**src/rtl/data_memory_arbiter_if.sv**
```systemverilog
// -----------------------------------------------------------------------------
// data_memory_arbiter_if
// Bundles every signal between the two requesters, the arbiter and the
// 256x8 data memory.
//   m0_* : core load/store path (req/we/adr/wdata in, ack/rdata back)
//   m1_* : DMA / test port, same shape as m0_*
//   mem_*: memory pins (adr, datain, w, r driven by the arbiter; dataout back)
//   busy : arbiter is inside a transaction
// Modports:
//   slave  - the arbiter's view
//   master - the view of the requesters plus the memory (the environment)
// -----------------------------------------------------------------------------
interface data_memory_arbiter_if #(
    parameter int AW = 8,
    parameter int DW = 8
);
    logic          m0_req;
    logic          m0_we;
    logic [AW-1:0] m0_adr;
    logic [DW-1:0] m0_wdata;
    logic          m0_ack;
    logic [DW-1:0] m0_rdata;

    logic          m1_req;
    logic          m1_we;
    logic [AW-1:0] m1_adr;
    logic [DW-1:0] m1_wdata;
    logic          m1_ack;
    logic [DW-1:0] m1_rdata;

    logic [AW-1:0] mem_adr;
    logic [DW-1:0] mem_datain;
    logic          mem_w;
    logic          mem_r;
    logic [DW-1:0] mem_dataout;

    logic          busy;

    modport slave (
        input  m0_req, m0_we, m0_adr, m0_wdata,
        output m0_ack, m0_rdata,
        input  m1_req, m1_we, m1_adr, m1_wdata,
        output m1_ack, m1_rdata,
        output mem_adr, mem_datain, mem_w, mem_r,
        input  mem_dataout,
        output busy
    );

    modport master (
        output m0_req, m0_we, m0_adr, m0_wdata,
        input  m0_ack, m0_rdata,
        output m1_req, m1_we, m1_adr, m1_wdata,
        input  m1_ack, m1_rdata,
        input  mem_adr, mem_datain, mem_w, mem_r,
        output mem_dataout,
        input  busy
    );
endinterface

```
**src/rtl/data_memory_arbiter.sv**
```systemverilog
// -----------------------------------------------------------------------------
// data_memory_arbiter
// Two-master round-robin arbiter and access sequencer for a single-port
// data memory with synchronous write and combinational read.
// Each transaction runs IDLE -> ACCESS -> DONE (one transaction per 3 cycles):
// the winning request is latched on the IDLE edge, driven onto the memory for
// exactly one ACCESS cycle, and acknowledged for one cycle in DONE with the
// read data already registered.
// Ports:
//   clk  - system clock, all state on the rising edge
//   rst  - asynchronous active-high reset
//   bus  - data_memory_arbiter_if.slave (requester handshakes + memory pins)
// -----------------------------------------------------------------------------
module data_memory_arbiter #(
    parameter int AW = 8,
    parameter int DW = 8
) (
    input  logic                  clk,
    input  logic                  rst,
    data_memory_arbiter_if.slave  bus
);

    typedef enum logic [1:0] {
        IDLE   = 2'd0,
        ACCESS = 2'd1,
        DONE   = 2'd2
    } state_t;

    state_t        state_q, state_d;

    // Latched transaction; these registers also drive mem_adr/mem_datain so
    // the memory pins hold their last values between accesses.
    logic          sel_q;
    logic          we_q;
    logic [AW-1:0] adr_q;
    logic [DW-1:0] wdata_q;
    logic          last_grant_q;

    logic [1:0]    req_vec;
    logic          sel_d;
    logic          we_d;
    logic [AW-1:0] adr_d;
    logic [DW-1:0] wdata_d;
    logic          latch_en;

    logic          mem_w;
    logic          mem_r;
    logic          busy;
    logic [1:0]    ack_vec;

    assign req_vec = {bus.m1_req, bus.m0_req};

    // Lone requester wins outright; on a tie the master that was not granted
    // last time goes first.
    assign sel_d   = (req_vec == 2'b11) ? ~last_grant_q : req_vec[1];
    assign we_d    = sel_d ? bus.m1_we    : bus.m0_we;
    assign adr_d   = sel_d ? bus.m1_adr   : bus.m0_adr;
    assign wdata_d = sel_d ? bus.m1_wdata : bus.m0_wdata;

    assign latch_en = (state_q == IDLE) && (|req_vec);

    // ---------------------------------------------------------------- FSM
    always_ff @(posedge clk or posedge rst) begin
        if (rst) begin
            state_q <= IDLE;
        end else begin
            state_q <= state_d;
        end
    end

    always_comb begin
        state_d = state_q;
        case (state_q)
            IDLE:    if (|req_vec) state_d = ACCESS;
            ACCESS:  state_d = DONE;
            DONE:    state_d = IDLE;
            default: state_d = IDLE;
        endcase
    end

    // Strobes are decoded from the state register alone, so the asynchronous
    // reset pulls mem_w low the instant rst rises and no write can commit.
    always_comb begin
        mem_w   = 1'b0;
        mem_r   = 1'b0;
        ack_vec = 2'b00;
        busy    = (state_q != IDLE);
        case (state_q)
            ACCESS: begin
                mem_w = we_q;
                mem_r = ~we_q;
            end
            DONE: begin
                ack_vec[sel_q] = 1'b1;
            end
            default: ;
        endcase
    end

    // ------------------------------------------------------- request latch
    always_ff @(posedge clk or posedge rst) begin
        if (rst) begin
            sel_q        <= 1'b0;
            we_q         <= 1'b0;
            adr_q        <= '0;
            wdata_q      <= '0;
            last_grant_q <= 1'b1;   // m0 wins the first tie after reset
        end else begin
            if (latch_en) begin
                sel_q   <= sel_d;
                we_q    <= we_d;
                adr_q   <= adr_d;
                wdata_q <= wdata_d;
            end
            if (state_q == ACCESS) begin
                last_grant_q <= sel_q;
            end
        end
    end

    // ------------------------------------------------- per-master read data
    // Each master keeps its own read register; it only moves when that
    // master's own read closes ACCESS, so writes and the other master's reads
    // leave it untouched.
    for (genvar gi = 0; gi < 2; gi++) begin : g_master
        logic [DW-1:0] rdata_q;

        always_ff @(posedge clk or posedge rst) begin
            if (rst) begin
                rdata_q <= '0;
            end else if ((state_q == ACCESS) && !we_q && (sel_q == 1'(gi))) begin
                rdata_q <= bus.mem_dataout;
            end
        end
    end

    // ------------------------------------------------------------ outputs
    assign bus.m0_ack     = ack_vec[0];
    assign bus.m1_ack     = ack_vec[1];
    assign bus.m0_rdata   = g_master[0].rdata_q;
    assign bus.m1_rdata   = g_master[1].rdata_q;
    assign bus.mem_adr    = adr_q;
    assign bus.mem_datain = wdata_q;
    assign bus.mem_w      = mem_w;
    assign bus.mem_r      = mem_r;
    assign bus.busy       = busy;

endmodule

```
**src/flat_wrapper.sv**
```systemverilog
// flat-port wrapper written by rule: the top's interface ports become plain ports
module data_memory_arbiter_flat 
#(
    parameter int AW = 8,
    parameter int DW = 8
)
  (clk, rst, bus_m0_req, bus_m0_we, bus_m0_adr, bus_m0_wdata, bus_m0_ack, bus_m0_rdata, bus_m1_req, bus_m1_we, bus_m1_adr, bus_m1_wdata, bus_m1_ack, bus_m1_rdata, bus_mem_adr, bus_mem_datain, bus_mem_w, bus_mem_r, bus_mem_dataout, bus_busy);
  data_memory_arbiter_if #(.AW(AW), .DW(DW)) bus_i ();
  input  logic clk;
  input  logic rst;
  input wire logic [$bits(bus_i.m0_req)-1:0] bus_m0_req;
  input wire logic [$bits(bus_i.m0_we)-1:0] bus_m0_we;
  input wire logic [$bits(bus_i.m0_adr)-1:0] bus_m0_adr;
  input wire logic [$bits(bus_i.m0_wdata)-1:0] bus_m0_wdata;
  output wire logic [$bits(bus_i.m0_ack)-1:0] bus_m0_ack;
  output wire logic [$bits(bus_i.m0_rdata)-1:0] bus_m0_rdata;
  input wire logic [$bits(bus_i.m1_req)-1:0] bus_m1_req;
  input wire logic [$bits(bus_i.m1_we)-1:0] bus_m1_we;
  input wire logic [$bits(bus_i.m1_adr)-1:0] bus_m1_adr;
  input wire logic [$bits(bus_i.m1_wdata)-1:0] bus_m1_wdata;
  output wire logic [$bits(bus_i.m1_ack)-1:0] bus_m1_ack;
  output wire logic [$bits(bus_i.m1_rdata)-1:0] bus_m1_rdata;
  output wire logic [$bits(bus_i.mem_adr)-1:0] bus_mem_adr;
  output wire logic [$bits(bus_i.mem_datain)-1:0] bus_mem_datain;
  output wire logic [$bits(bus_i.mem_w)-1:0] bus_mem_w;
  output wire logic [$bits(bus_i.mem_r)-1:0] bus_mem_r;
  input wire logic [$bits(bus_i.mem_dataout)-1:0] bus_mem_dataout;
  output wire logic [$bits(bus_i.busy)-1:0] bus_busy;
  assign bus_i.m0_req = bus_m0_req;
  assign bus_i.m0_we = bus_m0_we;
  assign bus_i.m0_adr = bus_m0_adr;
  assign bus_i.m0_wdata = bus_m0_wdata;
  assign bus_m0_ack = bus_i.m0_ack;
  assign bus_m0_rdata = bus_i.m0_rdata;
  assign bus_i.m1_req = bus_m1_req;
  assign bus_i.m1_we = bus_m1_we;
  assign bus_i.m1_adr = bus_m1_adr;
  assign bus_i.m1_wdata = bus_m1_wdata;
  assign bus_m1_ack = bus_i.m1_ack;
  assign bus_m1_rdata = bus_i.m1_rdata;
  assign bus_mem_adr = bus_i.mem_adr;
  assign bus_mem_datain = bus_i.mem_datain;
  assign bus_mem_w = bus_i.mem_w;
  assign bus_mem_r = bus_i.mem_r;
  assign bus_i.mem_dataout = bus_mem_dataout;
  assign bus_busy = bus_i.busy;
  data_memory_arbiter #(.AW(AW), .DW(DW)) u_core (.clk(clk), .rst(rst), .bus(bus_i));
endmodule
```
**config.mk**
```make
export PLATFORM = asap7
export DESIGN_NAME = data_memory_arbiter_flat
export DESIGN_NICKNAME = d
export VERILOG_FILES = /design/src/rtl/data_memory_arbiter_if.sv /design/src/rtl/data_memory_arbiter.sv /design/src/flat_wrapper.sv
export SDC_FILE = /design/constraint.sdc
export NUM_CORES = 1
export LEC_CHECK = 0
export ABC_AREA = 1
export BUFFER_PORTS_ARGS = -buffer_cell BUFx2_ASAP7_75t_R
export CAP_MARGIN = 20
export CORE_MARGIN = 1.5
export CORE_UTILIZATION = 53
export CORNER = TC
export CTS_BUF_LIST = BUFx2_ASAP7_75t_R
export CTS_CLUSTER_DIAMETER = 5
export DETAILED_ROUTE_END_ITERATION = 8
export PLACE_DENSITY = 0.83
export SLEW_MARGIN = 0
export SYNTH_ARGS = -nofsm -noshare
export SYNTH_HDL_FRONTEND = slang
export SYNTH_SLANG_ARGS = --single-unit
```
**constraint.sdc**
```tcl
# times in ps, capacitances in fF
create_clock -name clk -period 230 [get_ports clk]
set_input_delay 46 -clock clk [delete_from_list [all_inputs] [get_ports clk]]
set_output_delay 46 -clock clk [all_outputs]
set_load 2 [all_outputs]
```
# Yosys cells after proc, flatten, opt, wreduce, memory -nomap -nowiden
# Cells that the tools add are included.
[word_totals] reg_bits=37 input_bits=46 out_inout_bits=37 elab_cells=37
[classes] magnitude_cmp=2 eq_ne=4 mux=11 bitwise_logic=3 reduce_logical=9
[op_table] cell="$mux W8" n=2
[op_table] cell="$logic_and A1 B1 Y1" n=5
[op_table] cell="$mux W1" n=5
[op_table] cell="$eq A2 B2 Y1 const B" n=2
[op_table] cell="$mux W2" n=2
[op_table] cell="$pmux W2 S2" n=1
[op_table] cell="$not A1 Y1" n=3
[op_table] cell="$eq A2 B1 Y1 const B" n=1
[op_table] cell="$logic_not A2 Y1" n=1
[op_table] cell="$lt A1 B2 Y1 const B" n=1
[op_table] cell="$ne A2 B2 Y1 const B" n=1
[op_table] cell="$reduce_bool A2 Y1" n=1
[op_table] cell="$reduce_or A2 Y1" n=1
[op_table] cell="$demux W1 S1" n=1
[op_table] cell="$ge A1 B1 Y1 const B" n=1
[op_table] cell="$logic_not A1 Y1" n=1

# Longest topological paths before layout
# Gate-level depths: netlist (run 1).
[logic_depth] word_depth=5 depth_mapped=7 mapped_depth_nobuf=5

# Worst setup path after synthesis (run 1)
# Ideal clock, no wire load.
[synth_timing] path_type="register to output" startpoint="register u_core.sel_q" endpoint="output port bus_m0_ack" arrival_ps=184.0 required_time_ps=184.0 path_slack_ps=0.0 path_stages_with_launch=4 n_path_buf=2 cell_sequence="DFFASRHQNx1 > BUFx3 > BUFx2 > AND3x1"
[synth_between] elab_chain_cells=5 word_cells_on_any_way=6 classes_between="order compare: 2; mux: 3; reduce/logical: 1"
[synth_lines] item="start: declaration" line_no="data_memory_arbiter.sv:33" source="logic sel_q;"
[synth_lines] item="start signal: assignment" line_no="data_memory_arbiter.sv:110" source="sel_q <= sel_d;"
[synth_lines] item="$lt A1 B2 Y1 (implied by the code) or $ge A1 B1 Y1 (tied branches)" line_no="data_memory_arbiter.sv:94" source="ack_vec[sel_q] = 1'b1;"
[synth_lines] item="$logic_and A1 B1 Y1 (implied by the code)" line_no="data_memory_arbiter.sv:94"
[synth_lines] item="$mux W1 (implied by the code)" line_no="data_memory_arbiter.sv:94"
[synth_lines] item="$demux W1 S1 *" line_no="data_memory_arbiter.sv:94"
[synth_lines] item="$mux W2 *" line_no="data_memory_arbiter.sv:88" source="case (state_q)"
[synth_lines] item="end: declaration" line_no="flat_wrapper.sv:15" source="output wire logic [$bits(bus_i.m0_ack)-1:0] bus_m0_ack;"
# Mark *: on every way between the ends. The rest lies on a longest branch, timed or not.

# Final worst setup path (run 1)
[layout_timing] startpoint="register u_core.state_q[0]" endpoint="output port bus_mem_r"
[layout_between] elab_chain_cells=2
[layout_lines] item="start: declaration" line_no="data_memory_arbiter.sv:29" source="state_t state_q, state_d;"
[layout_lines] item="start signal: assignment" line_no="data_memory_arbiter.sv:67" source="state_q <= state_d;"
[layout_lines] item="$eq A2 B1 Y1" line_no="data_memory_arbiter.sv:88"
[layout_lines] item="$mux W1" line_no="data_memory_arbiter.sv:88"
[layout_lines] item="end: declaration" line_no="flat_wrapper.sv:26" source="output wire logic [$bits(bus_i.mem_r)-1:0] bus_mem_r;"
# Every way passes these cells.

==> results of run 1 <==
==> cell usage after synthesis <==
master        n  area, sq um
DFFASRHQNx1  37         14.0
OAI21x1      60         7.00
BUFx6f        4        0.583
INVx3         1       0.0729
INVx2         3        0.175
NOR2x1       26         2.27
INVx4         1       0.0875
NAND2x2       3        0.437
AOI21x1       9         1.05
NAND3x2       1        0.292
TIEHIx1       1       0.0437
AND3x1        2        0.175
BUFx3         4        0.350
INVx1        36         1.57
NOR2x2        3        0.437
BUFx12f       1        0.262
NAND3x1       8         1.28
AO21x1        1       0.0875
BUFx4f        1        0.117
NOR3x2        1        0.292
NOR3x1        8         1.28
NAND2x1       8        0.700
BUFx2         3        0.219
==> flip-flops by register name, summed over array words and instances (netlist names) <==
name and cells:
u_core.bus.mem_datain 8, u_core.bus.m1_rdata 8, u_core.bus.mem_adr 8, u_core.we_q 1, u_core.sel_q 1, u_core.bus.m0_rdata 8, u_core.state_q 2, u_core.last_grant_q 1
==> power by group through the flow <==
| stage | sequential, uW | clock (uW) | combinational, uW |
|---|---|---|---|
| after detailed placement | 379 | 0 | 723 |
| after global routing | 370 | 102 | 823 |
| final | 365 | 93.7 | 781 |
| after global placement | 377 | 0 | 713 |
| after floorplan | 368 | 0 | 563 |
| after CTS | 368 | 95.3 | 773 |
==> timing repair <==
action                     in CTS  in global routing
setup buffers                   8                  6
setup endpoints to repair       5                 29
pin swaps                       3                  4
resized for setup              10                  3
==> per-layer routing <==
metal  vias to the layer above  GRT usage (%)  wire (um)
M1                         941              -          -
M2                        1253           13.7        225
M3                         149           15.5        357
M4                          42           3.96         74
M5                           0           3.12         42
M6                           0              0          0
M7                           -              0          0
==> layout make-up <==
cell class	instances	area share, %
clock buffer	8	1.33
inverter	41	4.41
multi-input combinational	130	34.8
sequential	37	31.9
tap	56	3.71
tie	37	3.68
timing repair buffer	110	20.2
==> cell families after synthesis <==
kind of cell,after synthesis,share of synthesized area (%)
AND/OR/NAND/NOR,60,21.9
AO/OA/AOI/OAI,70,24.8
flip-flops,37,42.7
buffers and inverters,54,10.5
other,1,0.133
==> final timing paths <==
| kind | cells past startpoint | endpoint | start | slack (ps) |
|---|---|---|---|---|
| hold / removal | 2 | u_core.bus.m1_rdata[4]$_DFFE_PP0P_ | rst | 9 |
| min in group clk | 3 | u_core.bus.mem_datain[6]$_DFFE_PP0P_ | bus_m1_wdata[6] | 9 |
| hold reg to reg | 3 | u_core.bus.mem_adr[3]$_DFFE_PP0P_ | u_core.bus.mem_adr[3]$_DFFE_PP0P_ | 63 |
| setup reg to reg | 5 | u_core.bus.m1_rdata[0]$_DFFE_PP0P_ | u_core.state_q[0]$_DFFE_PP0P_ | 4 |
| max in group asynchronous | 3 | u_core.bus.mem_adr[4]$_DFFE_PP0P_ | rst | 147 |
| setup / recovery | 4 | bus_mem_r | u_core.state_q[0]$_DFFE_PP0P_ | -25 |
==> metrics by stage <==
step | total power [uW] | worst slack [ps]
CTS | 1240 | -27.3
floorplan | 931 | 7.71
global route | 1290 | -34.9
global placement | 1090 | 10.9
detailed placement | 1100 | 2.05
finish | 1240 | -25.2
==> reports/qor.yml, run 1 <==
cells_and_area:
  fin_cells: 419
  layout.area.seq_sq_um: 14.0
  fin_area_sq_um: 44.0
  fill_cells: 322
  layout_common_cells: "BUFx2, OAI21x1, DFFASRHQNx1, TIEHIx1, INVx1"
  layout_commonest_cell: "BUFx2"
  nNetsFinal: 408
  syn_to_final_growth_pct: 34.0
  drive_gt1_share_pct: 36.1
  multi_input_area_sq_um: 15.3
  fin_util_pct: 74.3
  n_antenna_cell: 0
power_and_ir_drop:
  power_leakage_uw: 0.0281
  power.internal_uw: 673
  vdd_drop_max_uv: 6420
  p_sw_uw: 567
  pwr-share-seq_pct: 29.5
  netSwitchingFraction_pct: 45.8
  p_clk_share_pct: 7.6
  power.density_mw_per_mm2: 28200
  comb_power_share_pct: 63.0
drt:
  wl_per_cell_um: 1.67
  first_pass_iters: 3
  antenna_left: 0
  drc: 0
  drt_iter0_drc: 20
  viasPerCell: 5.69
  finalWirelength_um: 700
  num_vias: 2385
worst_setup_path:
  worstSetupPathType: "reg -> out"
  cp_slowest_stage_delay_ps: 82
  cp.required_ps: 184
  worstSetupEndpointType: "output pin"
  critPathBufInv: 2
  worstSetupStartpointType: "flip-flop"
  cp_slowest_cell: "DFFASRHQNx1"
  crit_fanout: 4
  crit_chain: "INVx3, NAND2x2, NOR2x2, BUFx6f"
  cp_top_family: "flip-flops"
  arrival_ps: 209
timing:
  finalHoldViolCount: 0
  rsz0062_at_grt: "yes"
  setup_tns_ps: -110
  holdWs_ps: 8.64
  tightestPinTransition_ps: 94.2
  finalCriticalPeriod_ps: 255
  fmax_ghz: 3.92
  slew_headroom_pct: 70.6
  slew_violations: 0
  clock_skew_ps: 4.31
  setup_ws_ps: -25.2
  period_share_pct: 111
  setup_viol: 5
global_routing:
  grt_max_degree: 19
  overflow: 0
  grt_pass1_vias: 2456
  grt_pass1_wl_um: 1150
  grt_use_total_pct: 7.43
synthesis:
  synth-seq-area-share_pct: 42.7
  yosysUniqueCellTypes: 23
  syn_area_per_cell_sq_um: 0.148
  syn_area_sq_um: 32.8
  yosys_warnings: 1
  synth_seq_cells: 37
  syn-instance-count: 222
status:
  status: "finished with violations"
  violations: "setup timing"
clock_tree:
  cts_buffers: 5
  cts-hold-fix-buffers: 0
  clock_latency_ps: 51
  htreeDepth: 2
  cts_tree: "built"
  cts_root_buf: "BUFx2"
  clk_pin_slew_ps: 33
  clk_path_buf_depth: 2
  clock_sinks: 37
die:
  die_y_um: 10.9
  dieArea_sq_um: 118
  io_pins: 83
  initial_utilization_pct: 55.4
  fp-row-count: 28
  die-width_um: 10.9
  fp.coreArea_sq_um: 59.2
placement:
  io_buffers: 82
  placed_cell_area_sq_um: 42.0
  gp_routability_congestion: 0.510
  placed_cells: 399
  dp_hpwl_um: 577
job:
  max_cap_viol_count: 0
min_path:
  worstHoldPathType: "in -> async"
Power figures use the tool's default switching activity.
==> inputs of run 2 (changes only) <==
- SETUP_SLACK_MARGIN: default -> 5.0
- SKIP_LAST_GASP: default -> 1
==> run 2 against run 1 <==
  * The run still ends with setup timing unresolved
  * Total power is 3.1% higher
  * Sequential cell count stayed put
  * Core utilization is 1.1 points higher
  * Clock power is 0.6% higher
  * Critical path depth stayed put
  * Non-clock buffer count is 1 higher
  * Count of clock-buffer cells in the layout stayed put
  * Clock skew is 0.34 ps lower
  * Die area stayed put
  * Setup slack worse by 1.2 ps
  * Combinational power is 4.7% higher
  * Maximum frequency is 0.47% lower
==> reports/qor.yml, run 2 (synthesized netlist as in run 1, its figures left out) <==
status:
  status: "finished with violations"  # unchanged
  violations: "setup timing"  # unchanged
die:
  fp-row-count: 28  # unchanged
  die-width_um: 10.9  # unchanged
  io_pins: 83  # unchanged
  initial_utilization_pct: 55.4  # unchanged
  dieArea_sq_um: 118  # unchanged
  die_y_um: 10.9  # unchanged
  fp.coreArea_sq_um: 59.2  # unchanged
drt:
  drt_iter0_drc: 29  # was 20
  drc: 0  # unchanged
  finalWirelength_um: 714  # was 700 um
  viasPerCell: 5.74  # was 5.69
  num_vias: 2417  # was 2385
  antenna_left: 0  # unchanged
  wl_per_cell_um: 1.70  # was 1.67 um
  first_pass_iters: 4  # was 3
power_and_ir_drop:
  power_leakage_uw: 0.0289  # was 0.0281 uW
  p_total_uw: 1280  # was 1240 uW
  netSwitchingFraction_pct: 45.3  # was 45.8%
  comb_power_share_pct: 64.0  # was 63.0%
  p_clk_share_pct: 7.4  # was 7.6%
  power.internal_uw: 699  # was 673 uW
  power.density_mw_per_mm2: 28600  # was 28200 mW/mm^2
  vdd_drop_max_uv: 6910  # was 6420 uV
  p_sw_uw: 579  # was 567 uW
  pwr-share-seq_pct: 28.6  # was 29.5%
placement:
  gp_routability_congestion: 0.510  # unchanged
  dp_hpwl_um: 577  # unchanged
  post-place-ws_ps: 2.05  # unchanged
  io_buffers: 82  # unchanged
  placed_cells: 399  # unchanged
clock_tree:
  htreeDepth: 2  # unchanged
  clk_path_buf_depth: 2  # unchanged
  cts_buffers: 5  # unchanged
  clock_latency_ps: 51  # about the same
  cts_tree: "built"  # unchanged
  clk_pin_slew_ps: 34  # was 33 ps
  cts_root_buf: "BUFx2"  # unchanged
  clock_sinks: 37  # unchanged
timing:
  setup_tns_ps: -112  # was -110 ps
  finalHoldViolCount: 0  # unchanged
  fmax_ghz: 3.90  # was 3.92 GHz
  slew_violations: 0  # unchanged
  setup_ws_ps: -26.4  # was -25.2 ps
  period_share_pct: 111  # about the same
  slew_headroom_pct: 71.3  # was 70.6%
  setup_viol: 5  # unchanged
  rsz0062_at_grt: "yes"  # unchanged
  finalCriticalPeriod_ps: 256  # was 255 ps
  tightestPinTransition_ps: 91.9  # was 94.2 ps
  clock_skew_ps: 3.97  # was 4.31 ps
global_routing:
  grt_pass1_vias: 2469  # was 2456
  grt_use_total_pct: 7.46  # was 7.43%
  grt_pass1_wl_um: 1160  # was 1150 um
  grt_max_degree: 19  # unchanged
  overflow: 0  # unchanged
cells_and_area:
  layout_commonest_cell: "BUFx2"  # unchanged
  nNetsFinal: 410  # was 408
  fin_util_pct: 75.4  # was 74.3%
  layout_common_cells: "BUFx2, OAI21x1, DFFASRHQNx1, TIEHIx1, INVx1"  # unchanged
  fin_cells: 421  # was 419
  fill_cells: 310  # was 322
  n_antenna_cell: 0  # unchanged
  syn_to_final_growth_pct: 35.9  # was 34.0%
  drive_gt1_share_pct: 36.2  # was 36.1%
worst_setup_path:
  worstSetupStartpointType: "flip-flop"  # unchanged
  crit_fanout: 4  # unchanged
  worstSetupEndpointType: "output pin"  # unchanged
  arrival_ps: 210  # was 209 ps
  worstSetupPathType: "reg -> out"  # unchanged
  cp.required_ps: 184  # about the same
job:
  max_cap_viol_count: 0  # unchanged
min_path:
  worstHoldPathType: "in -> async"  # unchanged
run 2: cell type report:
| cell class | instances | area, sq um | area share, % |
|---|---|---|---|
| tap | 56 | 1.63 | 3.66 |
| multi-input combinational | 131 | 15.5 | 34.7 |
| timing repair buffer | 111 | 9.35 | 20.9 |
| tie | 37 | 1.62 | 3.63 |
| clock buffer | 8 | 0.583 | 1.31 |
| sequential | 37 | 14.0 | 31.4 |
| inverter | 41 | 1.94 | 4.35 |
run 2: power groups by stage:
stage / clock [uW] / combinational, uW / sequential (uW)
after global routing: 102 / 860 / 370
after floorplan: 0 / 563 / 368
after detailed placement: 0 / 723 / 379
after global placement: 0 / 713 / 377
after CTS: 95.3 / 780 / 368
final: 94.3 / 818 / 365
run 2: worst max-delay path, stage by stage, from the launching register on:
cell         delay (ps)
DFFASRHQNx1          82
INVx3                16
NAND2x2              22
NOR2x2               18
BUFx6f               20
run 2: what timing repair did:
item,4_1_cts,5_1_grt
gates resized for setup,9,9
cloned,0,1
pin swaps,4,2
hold buffers,0,0
setup buffers,10,3
setup endpoints to repair,14,28
run 2: metrics by stage:
stage	hold slack, ps	area (sq um)
after floorplan	53.5	34.4
after global placement	65.2	42.0
after detailed placement	65.7	42.0
after CTS	7.44	43.8
after global routing	3.99	44.6
final	6.77	44.6
run 2: layer usage:
metal / vias to the layer above / GRT usage, % / routed length [um]
M3: 145 / 15.7 / 369
M2: 1280 / 13.7 / 227
M5: 0 / 3.12 / 42
M7: - / 0 / 0
M1: 947 / - / -
M6: 0 / 0 / 0
M4: 45 / 3.92 / 75
run 2: worst paths after layout:
path                                              startpoint                                    to  slack, ps  cells past startpoint
max                            u_core.state_q[0]$_DFFE_PP0P_                             bus_mem_r        -26                      4
max in group asynchronous                                rst  u_core.bus.mem_datain[7]$_DFFE_PP0P_        149                      3
min in group clk                               bus_m1_adr[5]     u_core.bus.mem_adr[5]$_DFFE_PP0P_          9                      3
min                                                      rst    u_core.bus.m1_rdata[1]$_DFFE_PP0P_          7                      2
max reg2reg                    u_core.state_q[0]$_DFFE_PP0P_    u_core.bus.m0_rdata[3]$_DFFE_PP0P_          2                      7
min reg2reg                u_core.bus.mem_adr[4]$_DFFE_PP0P_     u_core.bus.mem_adr[4]$_DFFE_PP0P_         63                      3
==> inputs of run 3 (changes only) <==
- CORE_MARGIN: 1.5 -> default
- PLACE_DENSITY: 0.83 -> default
- PLACE_DENSITY_LB_ADDON: default -> 0.25
- REMOVE_ABC_BUFFERS: default -> 1
==> run 3 against run 2 <==
  * Hold slack about the same
  * Count of clock-buffer cells in the layout decreased by 2
  * Register-to-register slack got worse by 12 ps
  * Clock skew increased by 0.54 ps
  * Cell area decreased by 0.29%
  * Maximum frequency decreased by 1.4%
  * Sequential power about the same
  * The flow still finishes with violations (setup timing)
  * Die area decreased by 18%
  * Final cell count decreased by 0.24%
  * Global-route usage increased by 1.5 points
  * Critical path depth decreased by 1
==> reports/qor.yml, run 3 (synthesized netlist as in run 1, its figures left out) <==
timing:
  period_share_pct: 113  # was 111%
  slew_headroom_pct: 65.3  # was 71.3%
  clock_skew_ps: 4.52  # was 3.97 ps
  setup_ws_ps: -30.0  # was -26.4 ps
  finalCriticalPeriod_ps: 260  # was 256 ps
  setup_viol: 14  # was 5
  slew_violations: 0  # unchanged
  finalHoldViolCount: 0  # unchanged
  fmax_ghz: 3.85  # was 3.90 GHz
  tightestPinTransition_ps: 111  # was 91.9 ps
  rsz0062_at_grt: "yes"  # unchanged
  setup_tns_ps: -182  # was -112 ps
drt:
  antenna_left: 0  # unchanged
  num_vias: 2443  # was 2417
  wl_per_cell_um: 1.62  # was 1.70 um
  first_pass_iters: 4  # unchanged
  finalWirelength_um: 679  # was 714 um
  wl_m2_um: 218  # was 227 um
  drc: 0  # unchanged
  drt_iter0_drc: 17  # was 29
  wl_m3_um: 347  # was 369 um
  wl_m4_um: 68  # was 75 um
  viasPerCell: 5.82  # was 5.74
clock_tree:
  clk_pin_slew_ps: 36  # was 34 ps
  cts-hold-fix-buffers: 0  # unchanged
  clk_path_buf_depth: 2  # unchanged
  clock_sinks: 37  # unchanged
  cts_root_buf: "BUFx2"  # unchanged
  cts_buffers: 5  # unchanged
  clock_latency_ps: 53  # was 51 ps
  htreeDepth: 2  # unchanged
  cts_tree: "built"  # unchanged
power_and_ir_drop:
  power.density_mw_per_mm2: 28500  # was 28600 mW/mm^2
  power_leakage_uw: 0.0288  # was 0.0289 uW
  vdd_drop_max_uv: 8290  # was 6910 uV
placement:
  gp_routability_congestion: 0.540  # was 0.510
  post-place-ws_ps: -10.0  # was 2.05 ps
  io_buffers: 82  # unchanged
  dp_hpwl_um: 516  # was 577 um
  placed_cell_area_sq_um: 42.1  # was 42.0 sq um
cells_and_area:
  fin_area_sq_um: 44.5  # was 44.6 sq um
  drive_gt1_share_pct: 36.5  # was 36.2%
  syn_to_final_growth_pct: 35.5  # was 35.9%
  layout_common_cells: "BUFx2, OAI21x1, DFFASRHQNx1, TIEHIx1, INVx1"  # unchanged
  layout_commonest_cell: "BUFx2"  # unchanged
  nNetsFinal: 409  # was 410
  n_antenna_cell: 0  # unchanged
die:
  dieArea_sq_um: 97.4  # was 118 sq um
  fp-row-count: 28  # unchanged
  initial_utilization_pct: 55.4  # unchanged
  io_pins: 83  # unchanged
  fp.coreArea_sq_um: 59.2  # unchanged
  die_y_um: 9.87  # was 10.9 um
  die-width_um: 9.87  # was 10.9 um
worst_setup_path:
  worstSetupStartpointType: "flip-flop"  # unchanged
  worstSetupPathType: "reg -> out"  # unchanged
  r2r_slack_ps: -10  # was 2 ps
  arrival_ps: 214  # was 210 ps
  reg2reg_from: "u_core.state_q[0]$_DFFE_PP0P_"  # unchanged
  cp_slowest_stage_delay_ps: 83  # was 82 ps
  crit_fanout: 3  # was 4
  critPathBufInv: 2  # unchanged
  cp.required_ps: 184  # about the same
  cp_slowest_cell: "DFFASRHQNx1"  # unchanged
  ff2ff_path_depth: 6  # was 7
  path_common_cell: "BUFx3"
  worstSetupEndpointType: "output pin"  # unchanged
  r2r_end: "u_core.bus.m1_rdata[1]$_DFFE_PP0P_"  # was u_core.bus.m0_rdata[3]$_DFFE_PP0P_
  crit_chain: "BUFx3, AND3x1, BUFx3"  # was INVx3, NAND2x2, NOR2x2, BUFx6f
  cp_top_family: "flip-flops"  # unchanged
min_path:
  hold_path_depth: 3
  min_to: "u_core.bus.mem_datain[4]$_DFFE_PP0P_"
  min_from: "bus_m1_wdata[4]"
  worstHoldPathType: "in -> reg"  # was in -> async
global_routing:
  grt_use_total_pct: 9.01  # was 7.46%
  grt_pass1_wl_um: 1130  # was 1160 um
  overflow: 0  # unchanged
  grt_max_degree: 19  # unchanged
  grt_pass1_vias: 2472  # was 2469
job:
  max_cap_viol_count: 0  # unchanged
status:
  status: "finished with violations"  # unchanged
  violations: "setup timing"  # unchanged
[run 3: how the worst max path moves through the flow]
| stage | startpoint | to | slack (ps) | cells after the start |
|---|---|---|---|---|
| floorplan | u_core.state_q[0]$_DFFE_PP0P_ | u_core.sel_q$_DFFE_PP0P_ | -67 | 4 |
| global placement | u_core.state_q[1]$_DFFE_PP0P_ | u_core.bus.m0_rdata[4]$_DFFE_PP0P_ | -2 | 4 |
| detailed placement | u_core.state_q[1]$_DFFE_PP0P_ | u_core.bus.m0_rdata[3]$_DFFE_PP0P_ | -10 | 4 |
| CTS | u_core.state_q[0]$_DFFE_PP0P_ | bus_m0_ack | -27 | 3 |
| global route | u_core.state_q[0]$_DFFE_PP0P_ | bus_m0_ack | -36 | 3 |
| finish | u_core.state_q[0]$_DFFE_PP0P_ | bus_m0_ack | -30 | 3 |
[run 3: where the power goes]
part           total [uW]  switching, uW  internal [uW]
logic                 806            480            326
clock network        93.1           64.5           28.6
registers             368           37.2            331
[run 3: timing repair]
item,in CTS,in global routing
gates cloned,0,1
pin swaps,3,4
setup buffers,11,3
endpoints found under the setup margin,21,35
gates resized for setup,6,5
[run 3: cell type report]
| cell class | count | area [sq um] |
|---|---|---|
| multi-input combinational | 130 | 15.4 |
| sequential | 37 | 14.0 |
| fill | 315 | 14.7 |
| clock buffer | 6 | 0.437 |
| inverter | 41 | 1.91 |
| tap | 56 | 1.63 |
| clock inverter | 2 | 0.117 |
| tie | 37 | 1.62 |
| timing repair buffer | 111 | 9.30 |
[run 3: layer usage]
layer / global-route usage, % / up-vias / share of wire, %
M4: 4.09 / 46 / 10
M2: 17.6 / 1312 / 32
M5: 4.44 / 0 / 6.5
M6: 0 / 0 / 0
M1: - / 942 / -
M7: 0 / - / 0
M3: 18.1 / 143 / 51
[run 3: stage by stage]
step | power (uW) | utilization (%) | instances | hold slack, ps
final | 1270 | 75.1 | 420 | 6.73
after global routing | 1320 | 75.1 | 420 | 5.10
after CTS | 1250 | 74.3 | 417 | 5.59
after detailed placement | 1100 | 71.2 | 398 | 66.1
after global placement | 1090 | 71.2 | 398 | 65.2
after floorplan | 879 | - | 245 | 53.5
[run 3: worst min-delay path, stage by stage]
cell and delay, ps:
BUFx2 15, NOR2x1 11, OAI21x1 9
